<file path="src/rtl/usb_rx_pkg.sv">
// Shared types and constants for the USB packet receive controller.
package usb_rx_pkg;

  typedef enum logic [2:0] {
    StIdle,
    StHunt,
    StPid,
    StBody,
    StEop,
    StReport
  } state_e;

  typedef enum logic [1:0] {
    KindHs   = 2'd0,
    KindTok  = 2'd1,
    KindData = 2'd2
  } kind_e;

  typedef enum logic [2:0] {
    FailNone     = 3'd0,
    FailTimeout  = 3'd1,
    FailPidCmp   = 3'd2,
    FailPidKind  = 3'd3,
    FailCrc      = 3'd4,
    FailEarlySe0 = 3'd5,
    FailEop      = 3'd6
  } fail_e;

  localparam logic [4:0]  Crc5Poly   = 5'h05;
  localparam logic [4:0]  Crc5Init   = 5'h1F;
  localparam logic [4:0]  Crc5Resid  = 5'h0C;
  localparam logic [15:0] Crc16Poly  = 16'h8005;
  localparam logic [15:0] Crc16Init  = 16'hFFFF;
  localparam logic [15:0] Crc16Resid = 16'h800D;

  // PID[1:0] identifies the packet class
  localparam logic [1:0] PidTypeHs   = 2'b10;
  localparam logic [1:0] PidTypeTok  = 2'b01;
  localparam logic [1:0] PidTypeData = 2'b11;

  function automatic logic [1:0] pid_type(kind_e k);
    case (k)
      KindTok:  return PidTypeTok;
      KindData: return PidTypeData;
      default:  return PidTypeHs;
    endcase
  endfunction

endpackage

</file>
<file path="src/rtl/usb_crc_check.sv">
// Serial CRC5/CRC16 checker; residual_ok reflects the state after the current bit.
module usb_crc_check import usb_rx_pkg::*; (
  input  logic clk,
  input  logic rst_L,
  input  logic init,
  input  logic en,
  input  logic sel16,
  input  logic bit_in,
  output logic residual_ok
);

  logic [15:0] crc_q, crc_d, crc_next;
  logic        fb;

  // Next CRC value with the incoming bit folded in (LSB-first data).
  always_comb begin
    fb       = 1'b0;
    crc_next = crc_q;
    if (sel16) begin
      fb       = bit_in ^ crc_q[15];
      crc_next = {crc_q[14:0], 1'b0} ^ (fb ? Crc16Poly : 16'h0000);
    end else begin
      fb       = bit_in ^ crc_q[4];
      crc_next = {11'h000, crc_q[3:0], 1'b0} ^ {11'h000, (fb ? Crc5Poly : 5'h00)};
    end
  end

  // Register update: init wins over shifting.
  always_comb begin
    crc_d = crc_q;
    if (init) begin
      crc_d = sel16 ? Crc16Init : {11'h000, Crc5Init};
    end else if (en) begin
      crc_d = crc_next;
    end
  end

  // CRC state register.
  always_ff @(posedge clk) begin
    if (!rst_L) crc_q <= '0;
    else        crc_q <= crc_d;
  end

  assign residual_ok = sel16 ? (crc_next == Crc16Resid) : (crc_next[4:0] == Crc5Resid);

endmodule

</file>
<file path="src/rtl/usb_rx_pkt_ctrl.sv">
// USB packet receive controller: SYNC hunt, PID check, body with CRC, EOP, one report.
module usb_rx_pkt_ctrl import usb_rx_pkg::*; #(
  parameter int unsigned MAX_DATA_BYTES = 64,
  parameter int unsigned TIMEOUT_CYCLES = 255,
  parameter int unsigned EOP_CYCLES     = 2,
  localparam int unsigned LW = $clog2(MAX_DATA_BYTES + 1),
  localparam int unsigned TW = $clog2(TIMEOUT_CYCLES + 1),
  localparam int unsigned BW = $clog2(8 * MAX_DATA_BYTES + 17),
  localparam int unsigned EW = $clog2(EOP_CYCLES + 1)
) (
  input  logic          clk,
  input  logic          rst_L,
  input  logic          start,
  input  logic [1:0]    kind,
  input  logic [LW-1:0] data_len,
  input  logic          pause,
  input  logic          sync_valid,
  input  logic          rx_bit,
  input  logic          se0,
  output logic          busy,
  output logic [3:0]    pid,
  output logic [10:0]   token,
  output logic [7:0]    byte_out,
  output logic          byte_valid,
  output logic          done,
  output logic          success,
  output logic          fail,
  output logic [2:0]    fail_code
);

  state_e        state_q, state_d;
  kind_e         kind_q, kind_d;
  fail_e         fail_code_q, fail_code_d;
  logic [BW-1:0] n_bits_q, n_bits_d, bit_cnt_q, bit_cnt_d;
  logic [TW-1:0] to_cnt_q, to_cnt_d;
  logic [EW-1:0] eop_cnt_q, eop_cnt_d;
  logic [7:0]    sr_q, sr_d, byte_out_q, byte_out_d;
  logic [3:0]    pid_q, pid_d;
  logic [10:0]   token_q, token_d;
  logic          byte_valid_q, byte_valid_d;
  logic          crc_init, crc_en, crc_ok;
  logic [LW-1:0] len_clamp;
  logic [7:0]    sr_full;

  assign len_clamp = (data_len > LW'(MAX_DATA_BYTES)) ? LW'(MAX_DATA_BYTES) : data_len;
  assign sr_full   = {rx_bit, sr_q[7:1]};

  usb_crc_check u_crc (
    .clk         (clk),
    .rst_L       (rst_L),
    .init        (crc_init),
    .en          (crc_en),
    .sel16       (kind_q == KindData),
    .bit_in      (rx_bit),
    .residual_ok (crc_ok)
  );

  // Next-state logic; pause freezes every working state, IDLE and REPORT ignore it.
  always_comb begin
    state_d      = state_q;
    kind_d       = kind_q;
    n_bits_d     = n_bits_q;
    to_cnt_d     = to_cnt_q;
    bit_cnt_d    = bit_cnt_q;
    eop_cnt_d    = eop_cnt_q;
    sr_d         = sr_q;
    pid_d        = pid_q;
    token_d      = token_q;
    byte_out_d   = byte_out_q;
    byte_valid_d = 1'b0;
    fail_code_d  = fail_code_q;
    crc_init     = 1'b0;
    crc_en       = 1'b0;
    case (state_q)
      StIdle: begin
        if (start) begin
          state_d = StHunt;
          if (kind == 2'd1)      kind_d = KindTok;
          else if (kind == 2'd2) kind_d = KindData;
          else                   kind_d = KindHs;
          n_bits_d    = (kind == 2'd2) ? ((BW'(len_clamp) << 3) + BW'(16)) : BW'(16);
          to_cnt_d    = '0;
          bit_cnt_d   = '0;
          eop_cnt_d   = '0;
          sr_d        = '0;
          token_d     = '0;
          fail_code_d = FailNone;
        end
      end
      StHunt: begin
        if (!pause) begin
          if (sync_valid) begin
            state_d   = StPid;
            bit_cnt_d = '0;
          end else begin
            to_cnt_d = to_cnt_q + TW'(1);
            if (to_cnt_q == TW'(TIMEOUT_CYCLES - 1)) begin
              fail_code_d = FailTimeout;
              state_d     = StReport;
            end
          end
        end
      end
      StPid: begin
        if (!pause) begin
          sr_d      = sr_full;
          bit_cnt_d = bit_cnt_q + BW'(1);
          if (bit_cnt_q == BW'(7)) begin
            pid_d     = sr_full[3:0];
            bit_cnt_d = '0;
            if (sr_full[7:4] != ~sr_full[3:0]) begin
              fail_code_d = FailPidCmp;
              state_d     = StReport;
            end else if (sr_full[1:0] != pid_type(kind_q)) begin
              fail_code_d = FailPidKind;
              state_d     = StReport;
            end else if (kind_q == KindHs) begin
              state_d   = StEop;
              eop_cnt_d = '0;
            end else begin
              state_d  = StBody;
              crc_init = 1'b1;
            end
          end
        end
      end
      StBody: begin
        if (!pause) begin
          if (se0) begin
            fail_code_d = FailEarlySe0;
            state_d     = StReport;
          end else begin
            crc_en    = 1'b1;
            sr_d      = sr_full;
            bit_cnt_d = bit_cnt_q + BW'(1);
            if (kind_q == KindTok && bit_cnt_q < BW'(11)) token_d = {rx_bit, token_q[10:1]};
            // Strobe only completed payload bytes, never the trailing CRC.
            if (kind_q == KindData && bit_cnt_q[2:0] == 3'd7 &&
                bit_cnt_q < n_bits_q - BW'(16)) begin
              byte_out_d   = sr_full;
              byte_valid_d = 1'b1;
            end
            if (bit_cnt_q == n_bits_q - BW'(1)) begin
              if (!crc_ok) fail_code_d = FailCrc;
              state_d   = StEop;
              eop_cnt_d = '0;
            end
          end
        end
      end
      StEop: begin
        if (!pause) begin
          if (se0) begin
            eop_cnt_d = eop_cnt_q + EW'(1);
            if (eop_cnt_q == EW'(EOP_CYCLES - 1)) state_d = StReport;
          end else begin
            if (fail_code_q == FailNone) fail_code_d = FailEop;
            state_d = StReport;
          end
        end
      end
      StReport: state_d = StIdle;
      default:  state_d = StIdle;
    endcase
  end

  // State and datapath registers.
  always_ff @(posedge clk) begin
    if (!rst_L) begin
      state_q      <= StIdle;
      kind_q       <= KindHs;
      n_bits_q     <= '0;
      to_cnt_q     <= '0;
      bit_cnt_q    <= '0;
      eop_cnt_q    <= '0;
      sr_q         <= '0;
      pid_q        <= '0;
      token_q      <= '0;
      byte_out_q   <= '0;
      byte_valid_q <= 1'b0;
      fail_code_q  <= FailNone;
    end else begin
      state_q      <= state_d;
      kind_q       <= kind_d;
      n_bits_q     <= n_bits_d;
      to_cnt_q     <= to_cnt_d;
      bit_cnt_q    <= bit_cnt_d;
      eop_cnt_q    <= eop_cnt_d;
      sr_q         <= sr_d;
      pid_q        <= pid_d;
      token_q      <= token_d;
      byte_out_q   <= byte_out_d;
      byte_valid_q <= byte_valid_d;
      fail_code_q  <= fail_code_d;
    end
  end

  // busy already reads low in the REPORT cycle, alongside done.
  assign busy       = (state_q != StIdle) && (state_q != StReport);
  assign done       = (state_q == StReport);
  assign success    = done && (fail_code_q == FailNone);
  assign fail       = done && (fail_code_q != FailNone);
  assign fail_code  = fail_code_q;
  assign pid        = pid_q;
  assign token      = token_q;
  assign byte_out   = byte_out_q;
  assign byte_valid = byte_valid_q;

endmodule

</file>
<file path="config.mk">
export PLATFORM = ihp-sg13g2
export DESIGN_NAME = usb_rx_pkt_ctrl
export DESIGN_NICKNAME = d
export VERILOG_FILES = /design/src/rtl/usb_rx_pkg.sv /design/src/rtl/usb_crc_check.sv /design/src/rtl/usb_rx_pkt_ctrl.sv
export SDC_FILE = /design/constraint.sdc
export NUM_CORES = 1
export LEC_CHECK = 0
export ABC_AREA = 0
export BUFFER_PORTS_ARGS = -buffer_cell sg13g2_buf_2
export CELL_PAD_IN_SITES_DETAIL_PLACEMENT = 1
export CELL_PAD_IN_SITES_GLOBAL_PLACEMENT = 2
export CORE_ASPECT_RATIO = 2
export CORE_MARGIN = 30
export CORE_UTILIZATION = 43
export CTS_CLUSTER_SIZE = 7
export DETAILED_ROUTE_END_ITERATION = 8
export GPL_TIMING_DRIVEN = 1
export PLACE_DENSITY = 0.93
export SLEW_MARGIN = 20
export SYNTH_ARGS = -nofsm -noshare
export SYNTH_HDL_FRONTEND = slang
export SYNTH_SLANG_ARGS = --single-unit
</file>
<file path="constraint.sdc">
create_clock -name clk -period 3.75 [get_ports clk]
set_input_delay 0.1875 -clock clk [delete_from_list [all_inputs] [get_ports clk]]
set_output_delay 0.1875 -clock clk [all_outputs]
set_load 0.01 [all_outputs]
</file>
* Yosys cells after proc, flatten, opt, wreduce, memory -nomap -nowiden
Index checks and enable logic that the tools add are counted.
** Storage, ports and cells
- Register bits after elaboration :: 86
- Word-level logic and storage cells :: 193
- Input port bits :: 16
** Operators by class
- Reductions and logical operators :: 29
- Muxes and demuxes :: 91
- $lt $le $gt $ge :: 3
- Bitwise gates (word level) :: 9
- Eq/ne operators :: 42
- Add/subtract/negate cells :: 6
** Operator list (count)
- $mux W3 :: 31
- $mux W10 :: 8
- $mux W16 :: 5
- $mux W8 :: 6
- $mux W11 :: 4
- $pmux W10 S4 :: 1
- $ne A2 B2 Y1 const B :: 18
- $mux W2 :: 17
- $pmux W3 S5 :: 2
- $pmux W8 S3 :: 1
- $pmux W11 S2 :: 1
- $ne A3 B3 Y1 const B :: 6
- $eq A16 B16 Y1 const B :: 1
- $pmux W8 S2 :: 1
- $xor A16 B16 Y16 :: 1
- $reduce_and A14 Y1 :: 1
- $reduce_and A12 Y1 :: 1
- $mux W1 :: 11
- $add A10 B1 Y10 const B :: 1
- $add A10 B5 Y10 const B :: 1
- $eq A10 B10 Y1 :: 1
- $eq A10 B3 Y1 const B :: 1
- $lt A10 B10 Y1 :: 1
- $lt A10 B4 Y1 const B :: 1
- 35 further kinds :: 58

* Depth between registers and ports, before layout
Gate-level depths: netlist of the first run.
- Depth after elaboration :: 13
- Mapped depth :: 10

* Modules after synthesis
From an unflattened synthesis of the first run, not the netlist that was laid out.
** Second synthesis, totals
- Cells, all modules :: 593
- Area, all modules :: 9000.5 µm²
** By module, submodules not included
- usb_rx_pkt_ctrl :: times used 1, area an instance 7420.5 µm², cells an instance 497, sequential area each 3233.3 µm²
- usb_crc_check :: times used 1, area an instance 1580.0 µm², cells an instance 96, sequential area each 783.8 µm²

* Worst setup path before layout of the first run
OpenSTA, ideal clock, no wires.
- Path kind :: input to register
- Start point :: in rx_bit
- End point :: reg u_crc.crc_q[14]
- Arrival time :: 1.265 ns
- Setup slack :: 2.361 ns
- Stages on the path :: 10
- Path buffers :: 3
- Data required time :: 3.626 ns
- Path through :: buf_8 -> xor2_1 -> nand4_1 -> a21o_1 -> or4_1 -> buf_4 -> and2_1 -> buf_8 -> a221oi_1 -> nor2_1
** Between the ends
- Cells in the longest elaborated chain, start to end :: 6
** Ends and longest elaborated chain
- start, declared :: line usb_rx_pkt_ctrl.sv:18 : input logic rx_bit,
- $ne A4 B4 Y1 * :: line usb_rx_pkt_ctrl.sv:111 : if (sr_full[7:4] != ~sr_full[3:0]) begin
- $mux W1 * :: line usb_rx_pkt_ctrl.sv:111
- $mux W1 * :: line usb_rx_pkt_ctrl.sv:108 : if (bit_cnt_q == BW'(7)) begin
- $mux W1 * :: line usb_rx_pkt_ctrl.sv:105 : if (!pause) begin
- $mux W1 * :: line usb_rx_pkt_ctrl.sv:74 : case (state_q)
- $mux W16 or $reduce_bool A2 Y1 (tied branches)
- end signal, assigned :: line usb_crc_check.sv:41 : else crc_q <= crc_d;
- end, declared :: line usb_crc_check.sv:12 : logic [15:0] crc_q, crc_d, crc_next;
Mark *: on every way between the ends. The rest lies on a longest branch, timed or not.
A chain may end at the register's enable or synchronous reset.

* Worst setup path after layout of the first run
- Start point :: reg state_q[1]
- End point :: reg byte_out_q[4], in the netlist byte_out[4]
** Between the ends
- Cells in the longest elaborated chain, start to end :: 2
** Ends and longest elaborated chain
- start, declared :: line usb_rx_pkt_ctrl.sv:31 : state_e state_q, state_d;
- start signal, assigned :: line usb_rx_pkt_ctrl.sv:170 : state_q <= StIdle;
- start signal, assigned :: line usb_rx_pkt_ctrl.sv:183 : state_q <= state_d;
- $eq A3 B2 Y1 :: line usb_rx_pkt_ctrl.sv:74
- $reduce_and A4 Y1 (no line)
- end signal, assigned :: line usb_rx_pkt_ctrl.sv:192 : byte_out_q <= byte_out_d;
- end, declared :: line usb_rx_pkt_ctrl.sv:37 : logic [7:0] sr_q, sr_d, byte_out_q, byte_out_d;
Every way passes these cells.

==> run summary, run 1 <==
result of the run - complete, but fails checks
violations in the final reports - fanout limit
mux share of post-synthesis cell area - 2.54%
TritonCTS clock tree - built
data arrival time of the critical path - 2160 ps
average vias per placed instance - 6.27
total of warnings raised by yosys - 1
core box area - 21,100 um2
Area growth syn-to-layout - 15.6%
total via count after detailed routing - 4,668
Die Outline Area - 43,900 um2
latest clock arrival within the worst-skew pair - 300 ps
net count of the finished layout - 748
count of state elements after synthesis - 82
kind of end point of the critical path - flip-flop
vertical die dimension - 268 um
HPWL after DPL - 16,900 um
Setup CP Type - flip-flop to flip-flop
crit path time final - 1980 ps
Placer Congestion - 0.483
xor-xnor portion of the synthesized cell area - 4.85%
Detailed Route Iter0 Violations - 359
global-route total usage across every layer - 6.76%
final count of negative-setup-slack endpoints - 0
final hold slack - 74.4 ps
Final Max Slew Viols - 0
leakage power summed over all cells - 0.620 uW
compound-gate portion of the synthesized area - 14.1%
global-route wire length before repair - 33,200 um
antenna violations before repair - 0
number of tap instances - 0
unrepaired setup endpoints after global routing - no
average instance area after synthesis - 15.4 um2
Worst IR Drop VDD - 2.87 mV
main combinational cell family by area after synthesis - simple AND/OR/NAND/NOR gates
pins over their fanout limit - 1
areal power density over the cells - 264 nW/um2
drt wl/cell - 28.7 um
count of max-cap constraint violations - 0
n_diodes - 0
post-cts repair resize count - 0
Final ANT Viol Nets - 0
gate count of the mapped netlist - 602
final hold viol count - 0
post-synthesis share of cell area spent on and, or, nand and nor gates - 26.8%
Post-CTS Repair Setup Buffers - 0
fraction of layout instances using a drive strength above 1 - 9.54%
element type at the critical path start - flip-flop
peak fanout along the critical path - 8
Max Buffers Root-to-Sink - 2
CTS Sinks - 82
cell at the root of the clock tree - sg13g2_buf_8
clock-pin transition on the worst setup and hold timing paths - 30 ps
worst min path class - input port to flip-flop
overall routed net length - 21,400 um
via count of the first global-routing pass - 4,688
worst clock skew - 6.78 ps
maximum level of the CTS H-tree - 4
hold bufs inserted after CTS - 0
number of ports placed on the die boundary - 47
post-synth design cell area - 9270 um2
detailed-router iteration count before antenna repair - 5
commonest cells after routing, fill and taps aside - sg13g2_dfrbpq_1 (82), sg13g2_tiehi (82), sg13g2_nor2_1 (57), sg13g2_a21oi_1 (55), sg13g2_buf_2 (46)
std cell rows - 54
register area share after synthesis - 43.3%
number of I/O port buffers - 46
total negative slack - 0 ps
total clock buffers created by CTS - 17
library cells used by synthesis - 36
pin count of the biggest net entering global routing - 17
required time worst endpoint - 3930 ps
total overflow reported by the global router - 0
final worst-path cycle share - 52.8%
effective utilization at floorplan - 44.0%
Chip Width - 164 um
worst-margin pin slew - 529 ps
number of DRC violations after detailed routing - 0
Fill cells - 1,493
maximum clock frequency - 505 MHz
worst relative slew slack - 78.9%
==> sequential cells by signal, indices dropped and copies added, names as in the netlist <==
| signal | cells |
|---|---|
| fail_code | 3 |
| byte_valid | 1 |
| kind_q | 2 |
| pid | 4 |
| sr_q | 7 |
| n_bits_q | 7 |
| to_cnt_q | 8 |
| u_crc.crc_q | 16 |
| byte_out | 8 |
| eop_cnt_q | 2 |
| bit_cnt_q | 10 |
| token | 11 |
| state_q | 3 |
==> cell usage after synthesis, drive strengths merged <==
library cell / count / share of area (%)
nand2: 36 / 2.9
o21ai: 35 / 3.4
tiehi: 1 / 0.078
nor3: 14 / 1.4
a21oi: 56 / 5.5
xor2: 15 / 2.3
nand3: 33 / 3.2
nand4: 5 / 0.59
and2: 36 / 3.5
dfrbpq: 82 / 43
mux2: 13 / 2.5
or3: 5 / 0.68
nor2b: 13 / 1.3
or4: 6 / 0.94
a21o: 4 / 0.55
nor2: 59 / 4.7
a22oi: 14 / 1.6
and3: 7 / 0.96
a221oi: 19 / 3.0
inv: 21 / 1.2
buf: 54 / 7.1
nand2b: 37 / 3.7
xnor2: 16 / 2.5
and4: 3 / 0.47
nor4: 8 / 1.2
nand3b: 7 / 0.96
or2: 3 / 0.29
==> final timing paths <==
path,start,end,slack [ps],cells after the start
max,state_q[1],byte_out[4],1770,8
min,data_len[0],n_bits_q[3],70,3
max reg2reg,state_q[1],byte_out[4],1770,8
min reg2reg,token[0],token[0],300,2
==> per-layer routing <==
layer	track usage (%)	wire length, um	vias up	share of wire (%)
Metal3	7.93	7120	187	33
Metal5	0	0	-	0
Metal1	-	-	2330	-
Metal4	0.352	1330	0	6.2
Metal2	20.0	12900	2151	60
==> stage by stage <==
| stage | total power [uW] | setup slack (ps) | util, % | cell area (um2) | std cells |
|---|---|---|---|---|---|
| 2_1_floorplan | 1730 | 2360 | - | 9860 | 683 |
| 3_3_place_gp | 1850 | 1860 | 47.0 | 9900 | 713 |
| 3_5_place_dp | 1870 | 1770 | 47.0 | 9900 | 713 |
| 4_1_cts | 2840 | 1740 | 50.9 | 10700 | 744 |
| 5_1_grt | 2950 | 1580 | 50.9 | 10700 | 744 |
| 6_report | 2830 | 1770 | 50.9 | 10700 | 744 |
==> critical path, stage by stage (launching register included) <==
cell and delay (ps):
sg13g2_dfrbpq_1 240, sg13g2_buf_1 210, sg13g2_nand3b_1 170, sg13g2_or3_1 230, sg13g2_nor2_2 140, sg13g2_nand2_1 90, sg13g2_a21oi_1 70, sg13g2_nor2b_1 450
sg13g2_mux2_1 260
==> logic make-up (layout without fill, tap and decap cells) <==
kind of cell | Yosys count | in the layout
xor gates and xnor gates | 31 | 31
DFF | 82 | 82
buffers and inverters | 75 | 136
AOI/OAI and AO/OA | 128 | 128
muxes | 13 | 13
other | 1 | 82
and+or+nand+nor | 272 | 272
==> layout make-up <==
type	count	area, um2	area share, %
clock buffer	17	749	6.99
clock inverter	14	76.2	0.711
inverter	21	114	1.07
multi-input combinational	444	4480	41.8
sequential	82	4020	37.5
tie	82	595	5.55
timing repair buffer	84	693	6.46
==> where the power goes <==
group          switching (uW)  internal, uW
Sequential               34.6          1240
Clock                     311           650
Combinational             377           220
Total                     722          2110
Power figures use the tool's default switching activity.
==> run 2: changes to the inputs <==
ABC_AREA = 1   (was 0)
CORE_UTILIZATION = 38   (was 43)
PLACE_DENSITY = 0.86   (was 0.93)
clock period = 1.9 ns   (was 3.75 ns; I/O delays follow)
==> run summary, run 2 <==
result of the run - complete, but fails checks
violations in the final reports - fanout limit
Synth area leader - sg13g2_dfrbpq_1
average vias per placed instance - 5.60 (-11%)
mux share of post-synthesis cell area - 0% (-2.5 points)
kind of end point of the critical path - flip-flop
main combinational cell family by area after synthesis - simple AND/OR/NAND/NOR gates
crit path time final - 1720 ps (-255 ps)
TritonCTS clock tree - built
total of warnings raised by yosys - 1 (unchanged)
commonest cells after routing, fill and taps aside - sg13g2_nand2_1 (111), sg13g2_nor2_1 (88), sg13g2_tiehi (82), sg13g2_dfrbpq_1 (81), sg13g2_inv_1 (79)
clock-pin transition on the worst setup and hold timing paths - 30 ps (about the same)
Die Outline Area - 46,200 um2 (+5.4%)
worst hold path endpoint - state_q[0]
top flip-flop cell by instance count after synthesis - sg13g2_dfrbpq_1
net count of the finished layout - 817 (+9.2%)
Post-Layout Inst Area - 10,700 um2 (-0.37%)
count of max-cap constraint violations - 0 (unchanged)
number of tap instances - 0 (unchanged)
leading cell types by total area after synthesis - sg13g2_dfrbpq_1 (46%), sg13g2_nand2_1 (9.1%), sg13g2_nor2_1 (7.2%), sg13g2_a21oi_1 (7.2%), sg13g2_inv_1 (4.1%)
drt wl/cell - 25.4 um (-12%)
Final ANT Viol Nets - 0 (unchanged)
element type at the critical path start - flip-flop
total overflow reported by the global router - 0 (unchanged)
via count of the first global-routing pass - 4,715 (+0.58%)
hold path cells - 3 (unchanged)
most frequent standard cell in the layout excluding fill and tap cells - sg13g2_nand2_1
worst min path class - input port to flip-flop
global-route wire length before repair - 32,000 um (-3.6%)
peak fanout along the critical path - 7 (-1)
Area growth syn-to-layout - 21.1%
overall routed net length - 20,600 um (-3.3%)
final count of negative-setup-slack endpoints - 0 (unchanged)
latest clock arrival within the worst-skew pair - 300 ps (about the same)
final hold viol count - 0 (unchanged)
total clock buffers created by CTS - 17 (unchanged)
final worst-path cycle share - 90.7% (+38 points)
total via count after detailed routing - 4,550 (-2.5%)
total negative slack - 0 ps (unchanged)
register area share after synthesis - 45.5% (+2.2 points)
worst-margin pin slew - 318 ps (-211 ps)
count leader, synth - sg13g2_nand2_1
areal power density over the cells - 541 nW/um2 (+110%)
cell at the root of the clock tree - sg13g2_buf_8
detailed-router iteration count before antenna repair - 4 (-1)
vertical die dimension - 275 um (+2.9%)
required time worst endpoint - 2070 ps (-1860 ps)
Final Max Slew Viols - 0 (unchanged)
pins over their fanout limit - 1 (unchanged)
maximum clock frequency - 580 MHz (+15%)
data arrival time of the critical path - 1900 ps (-260 ps)
std cell rows - 56 (+3.7%)
core box area - 22,700 um2 (+7.6%)
launch instance of the worst min-delay path - rst_L
number of DRC violations after detailed routing - 0 (unchanged)
Max Buffers Root-to-Sink - 2 (unchanged)
xor-xnor portion of the synthesized cell area - 2.14% (-2.7 points)
register with the highest flop count - u_crc.crc_q
worst clock skew - 5.16 ps (-1.62 ps)
worst reg2reg endpoint - fail_code[1]
leakage power summed over all cells - 0.706 uW (+14%)
n_diodes - 0 (unchanged)
number of ports placed on the die boundary - 47 (unchanged)
post-synthesis share of cell area spent on and, or, nand and nor gates - 31.6% (+4.8 points)
flip-flop count of the largest register after layout - 16 (unchanged)
worst relative slew slack - 87.3% (+8.4 points)
compound-gate portion of the synthesized area - 12.7% (-1.4 points)
post-synth design cell area - 8820 um2 (-4.9%)
number of I/O port buffers - 46 (unchanged)
Worst IR Drop VDD - 37.3 mV (+1200%)
count of state elements after synthesis - 82 (unchanged)
area share of the leading cell type in the synthesized netlist - 45.5% (+2.2 points)
Chip Width - 168 um (+2.4%)
number of cells on the worst reg-to-reg path - 13 (+5)
most numerous cell types in the synthesized netlist - sg13g2_nand2_1 (111), sg13g2_nor2_1 (88), sg13g2_dfrbpq_1 (82)
pin count of the biggest net entering global routing - 17 (unchanged)
antenna violations before repair - 0 (unchanged)
effective utilization at floorplan - 38.9% (-5.1 points)
HPWL after DPL - 16,800 um (-0.76%)
Setup CP Type - flip-flop to flip-flop
global-route total usage across every layer - 6.20% (-0.56 points)
unrepaired setup endpoints after global routing - no
Detailed Route Iter0 Violations - 209 (-42%)
Placer Congestion - 0.506 (+4.6%)
library cells used by synthesis - 34 (-5.6%)
slack of the worst reg-to-reg path - 180 ps (-1590 ps)
area after detailed placement - 9820 um2 (-0.77%)
fraction of layout instances using a drive strength above 1 - 12.3% (+2.8 points)
CTS Sinks - 82 (unchanged)
gate count of the mapped netlist - 640 (+6.3%)
Worst R2R Start - n_bits_q[4]
average instance area after synthesis - 13.8 um2 (-11%)
maximum level of the CTS H-tree - 4 (unchanged)
## run 2: cell count changes in the layout (fill, tap and decap cells not counted), sizes merged, moves of 8 or more
cell,before,now
nand2,36,113
mux2,13,0
nor3,14,38
and2,36,5
a221oi,19,2
xor2,15,7
a21oi,56,80
o21ai,35,24
nand2b,37,10
nor2,59,96
xnor2,16,6
a22oi,14,5
inv,35,88
## run 2: how the worst max path moves through the flow
stage	depth (start not counted)	slack [ps]	start	end
final	13	180	n_bits_q[4]	fail_code[1]
after CTS	13	140	state_q[1]	fail_code[1]
after floorplan	12	340	state_q[1]	u_crc.crc_q[10]
after detailed placement	13	150	state_q[1]	fail_code[1]
after global placement	11	190	state_q[1]	bit_cnt_q[8]
after global routing	13	20	n_bits_q[4]	fail_code[1]
## run 2: cell families (layout without fill, tap and decap cells)
| group | count (synthesis) | count (layout) |
|---|---|---|
| AOI/OAI and AO/OA | 114 | 114 |
| xor gates and xnor gates | 13 | 13 |
| buffers and inverters | 96 | 188 |
| DFF | 82 | 82 |
| other | 1 | 82 |
| and+or+nand+nor | 334 | 334 |
## run 2: layout make-up
type	instances	area (um2)
clock buffer	17	749
clock inverter	14	76.2
fill	1693	12000
inverter	74	445
multi-input combinational	461	4090
sequential	82	4020
tie	82	595
timing repair buffer	83	706
## run 2: critical path, cell delays in order (launching register included)
cell	delay (ps)
sg13g2_dfrbpq_1	220
sg13g2_nor2_2	150
sg13g2_nand3_1	210
sg13g2_nor2_2	120
sg13g2_nand2_1	110
sg13g2_nand2_1	60
sg13g2_nand2_1	60
sg13g2_nor2_1	90
sg13g2_nand3_1	110
sg13g2_nand2_1	110
sg13g2_nand2_1	150
sg13g2_nand2b_1	80
sg13g2_nand2_1	60
sg13g2_nor2_1	60
## run 2: repair_timing
action,CTS,global route
setup endpoints to repair,0,4
setup buffers,0,0
hold buffers,2,0
gates resized for setup,0,2
hold endpoints to repair,2,0
## run 2: through the flow
| step | hold slack (ps) | utilization (%) | total power, uW | setup slack (ps) | std cells |
|---|---|---|---|---|---|
| after floorplan | 212 | - | 3500 | 341 | 721 |
| after global placement | 258 | 43.3 | 3880 | 188 | 780 |
| after detailed placement | 276 | 43.3 | 3920 | 147 | 780 |
| after CTS | 20.9 | 47.1 | 5830 | 136 | 813 |
| after global routing | 19.2 | 47.1 | 6060 | 20.8 | 813 |
| final | 40.1 | 47.1 | 5780 | 176 | 813 |
## run 2: power breakdown
group	switching (uW)	internal (uW)	total (uW)
Combinational	798	426	1220
Clock	598	1280	1880
Sequential	99.1	2580	2680
## run 2: metal layers
layer / GRT usage [%] / routed length, um / vias up
Metal2: 17.9 / 12800 / 2068
Metal5: 0 / 0 / -
Metal1: - / - / 2405
Metal3: 8.03 / 7440 / 77
Metal4: 0 / 362 / 0
==> run 3: changes to the inputs <==
REMOVE_ABC_BUFFERS = 1   (was unset)
==> run summary, run 3 (synthesis gave the netlist of run 2 again) <==
number of ports placed on the die boundary - 47 (unchanged)
drt wl/cell - 24.4 um (-3.7%)
flip-flop count of the largest register after layout - 16 (unchanged)
result of the run - complete, but fails checks
pin count of the biggest net entering global routing - 17 (unchanged)
peak fanout along the critical path - 5 (-2)
net count of the finished layout - 819 (+0.24%)
worst relative slew slack - 88.0% (+0.65 points)
antenna violations before repair - 0 (unchanged)
area after detailed placement - 9850 um2 (+0.33%)
max incr delay on CP - 250 ps (+30 ps)
placement-stage worst setup slack - 183 ps (+36.9 ps)
Post-Layout Inst Area - 10,700 um2 (+0.29%)
element type at the critical path start - flip-flop
effective utilization at floorplan - 38.9% (unchanged)
Setup CP Type - flip-flop to flip-flop
final worst-path cycle share - 86.3% (-4.4 points)
global-route total usage across every layer - 5.97% (-0.23 points)
CP max-delay cell - sg13g2_dfrbpq_2
number of tap instances - 0 (unchanged)
kind of end point of the critical path - flip-flop
global-route wire length before repair - 31,300 um (-2.4%)
total overflow reported by the global router - 0 (unchanged)
most frequent cell on the critical path - sg13g2_nor2_1
Max Buffers Root-to-Sink - 2 (unchanged)
Post-CTS Repair Setup Buffers - 0 (unchanged)
Placer Congestion - 0.513 (+1.4%)
fraction of layout instances using a drive strength above 1 - 12.4% (+0.093 points)
average vias per placed instance - 5.57 (-0.46%)
std cell rows - 56 (unchanged)
core box area - 22,700 um2 (unchanged)
most frequent standard cell in the layout excluding fill and tap cells - sg13g2_nand2_1
cell at the root of the clock tree - sg13g2_buf_8
HPWL after DPL - 16,500 um (-1.7%)
worst clock skew - 6.26 ps (+1.10 ps)
required time worst endpoint - 2070 ps (about the same)
via count of the first global-routing pass - 4,630 (-1.8%)
n_diodes - 0 (unchanged)
data arrival time of the critical path - 1810 ps (-90 ps)
total clock buffers created by CTS - 17 (unchanged)
detailed-router iteration count before antenna repair - 4 (unchanged)
worst min path class - input port to flip-flop
TritonCTS clock tree - built
Chip Width - 168 um (unchanged)
count of max-cap constraint violations - 0 (unchanged)
overall routed net length - 19,900 um (-3.5%)
worst-margin pin slew - 302 ps (-16.2 ps)
crit path time final - 1640 ps (-83.8 ps)
Detailed Route Iter0 Violations - 216 (+3.3%)
leakage power summed over all cells - 0.709 uW (+0.40%)
latest clock arrival within the worst-skew pair - 300 ps (about the same)
register with the highest flop count - u_crc.crc_q
Die Outline Area - 46,200 um2 (unchanged)
vertical die dimension - 275 um (unchanged)
crit path cell chain - nor2_1, inv_1, nor2_1, nand2b_1, o21ai_1, nor3_1, nor2b_1, nand2_1, nor2_1, nand2_1, nand2b_1, nand2_1, nor2_1
Post-Route Utilization - 47.3% (+0.14 points)
final count of negative-setup-slack endpoints - 0 (unchanged)
pins over their fanout limit - 1 (unchanged)
Worst IR Drop VDD - 10.1 mV (-73%)
clock-pin transition on the worst setup and hold timing paths - 30 ps (about the same)
Area growth syn-to-layout - 21.4%
Fill cells - 1,681 (-0.71%)
total via count after detailed routing - 4,540 (-0.22%)
maximum clock frequency - 610 MHz (+5.1%)
total negative slack - 0 ps (unchanged)
Final ANT Viol Nets - 0 (unchanged)
final hold viol count - 0 (unchanged)
unrepaired setup endpoints after global routing - no
CTS Sinks - 82 (unchanged)
number of I/O port buffers - 46 (unchanged)
final setup margin - 260 ps (+83.8 ps)
commonest cells after routing, fill and taps aside - sg13g2_nand2_1 (111), sg13g2_nor2_1 (88), sg13g2_tiehi (82), sg13g2_dfrbpq_1 (81), sg13g2_inv_1 (80)
number of DRC violations after detailed routing - 0 (unchanged)
violations in the final reports - fanout limit
areal power density over the cells - 538 nW/um2 (-0.70%)
Final Max Slew Viols - 0 (unchanged)
maximum level of the CTS H-tree - 4 (unchanged)
==> run 3: cell count changes in the layout (fill, tap and decap cells not counted) <==
cell	previous run	this run
sg13g2_buf_8	1	2
sg13g2_inv_1	79	80
sg13g2_inv_2	4	3
sg13g2_buf_2	47	48
==> run 3: metrics by stage <==
step / power (uW) / hold slack (ps) / cells
floorplan: 3460 / 181 / 699
global placement: 3880 / 257 / 782
detailed placement: 3910 / 273 / 782
CTS: 5830 / 10.6 / 815
global route: 6050 / 14.7 / 815
finish: 5760 / 24.5 / 815
==> run 3: critical path, delay by kind of cell, from the launching register on <==
kind	cells	cell delay, ps
simple gates	11	1060
flops	1	250
compound gates	1	120
buf+inv	1	80
==> run 3: final timing paths <==
check,endpoint,start,cells past startpoint,slack [ps]
min reg2reg,to_cnt_q[7],to_cnt_q[7],1,270
max reg2reg,fail_code[0],state_q[1],13,260
min,byte_out[6],rst_L,3,20
max,fail_code[0],state_q[1],13,260
==> run 3: final cells by class <==
class	instances	area (um2)	share of cell area [%]
Inverter	74	443	4.13
Clock buffer	17	749	6.99
Timing Repair Buffer	85	738	6.89
Multi-Input combinational cell	461	4090	38.2
Tie cell	82	595	5.55
Sequential cell	82	4020	37.5
Clock inverter	14	76.2	0.711
==> run 3: layer usage <==
layer	vias up	routed length [um]	part of all wire [%]	track usage, %
Metal5	-	8	0.040	0
Metal4	2	1110	5.6	0.297
Metal3	113	7120	36	7.56
Metal2	2011	11700	59	17.1
Metal1	2414	-	-	-
==> run 3: power by group <==
group	switching, uW	internal, uW	total (uW)
clock	604	1280	1890
combinational	769	426	1190
sequential	98.3	2580	2680
total	1470	4290	5760
==> run 3: timing repair <==
item	in CTS	in global routing
hold endpoints to repair	2	0
hold buffers	2	0
resized for setup	0	1
setup endpoints to repair	0	1
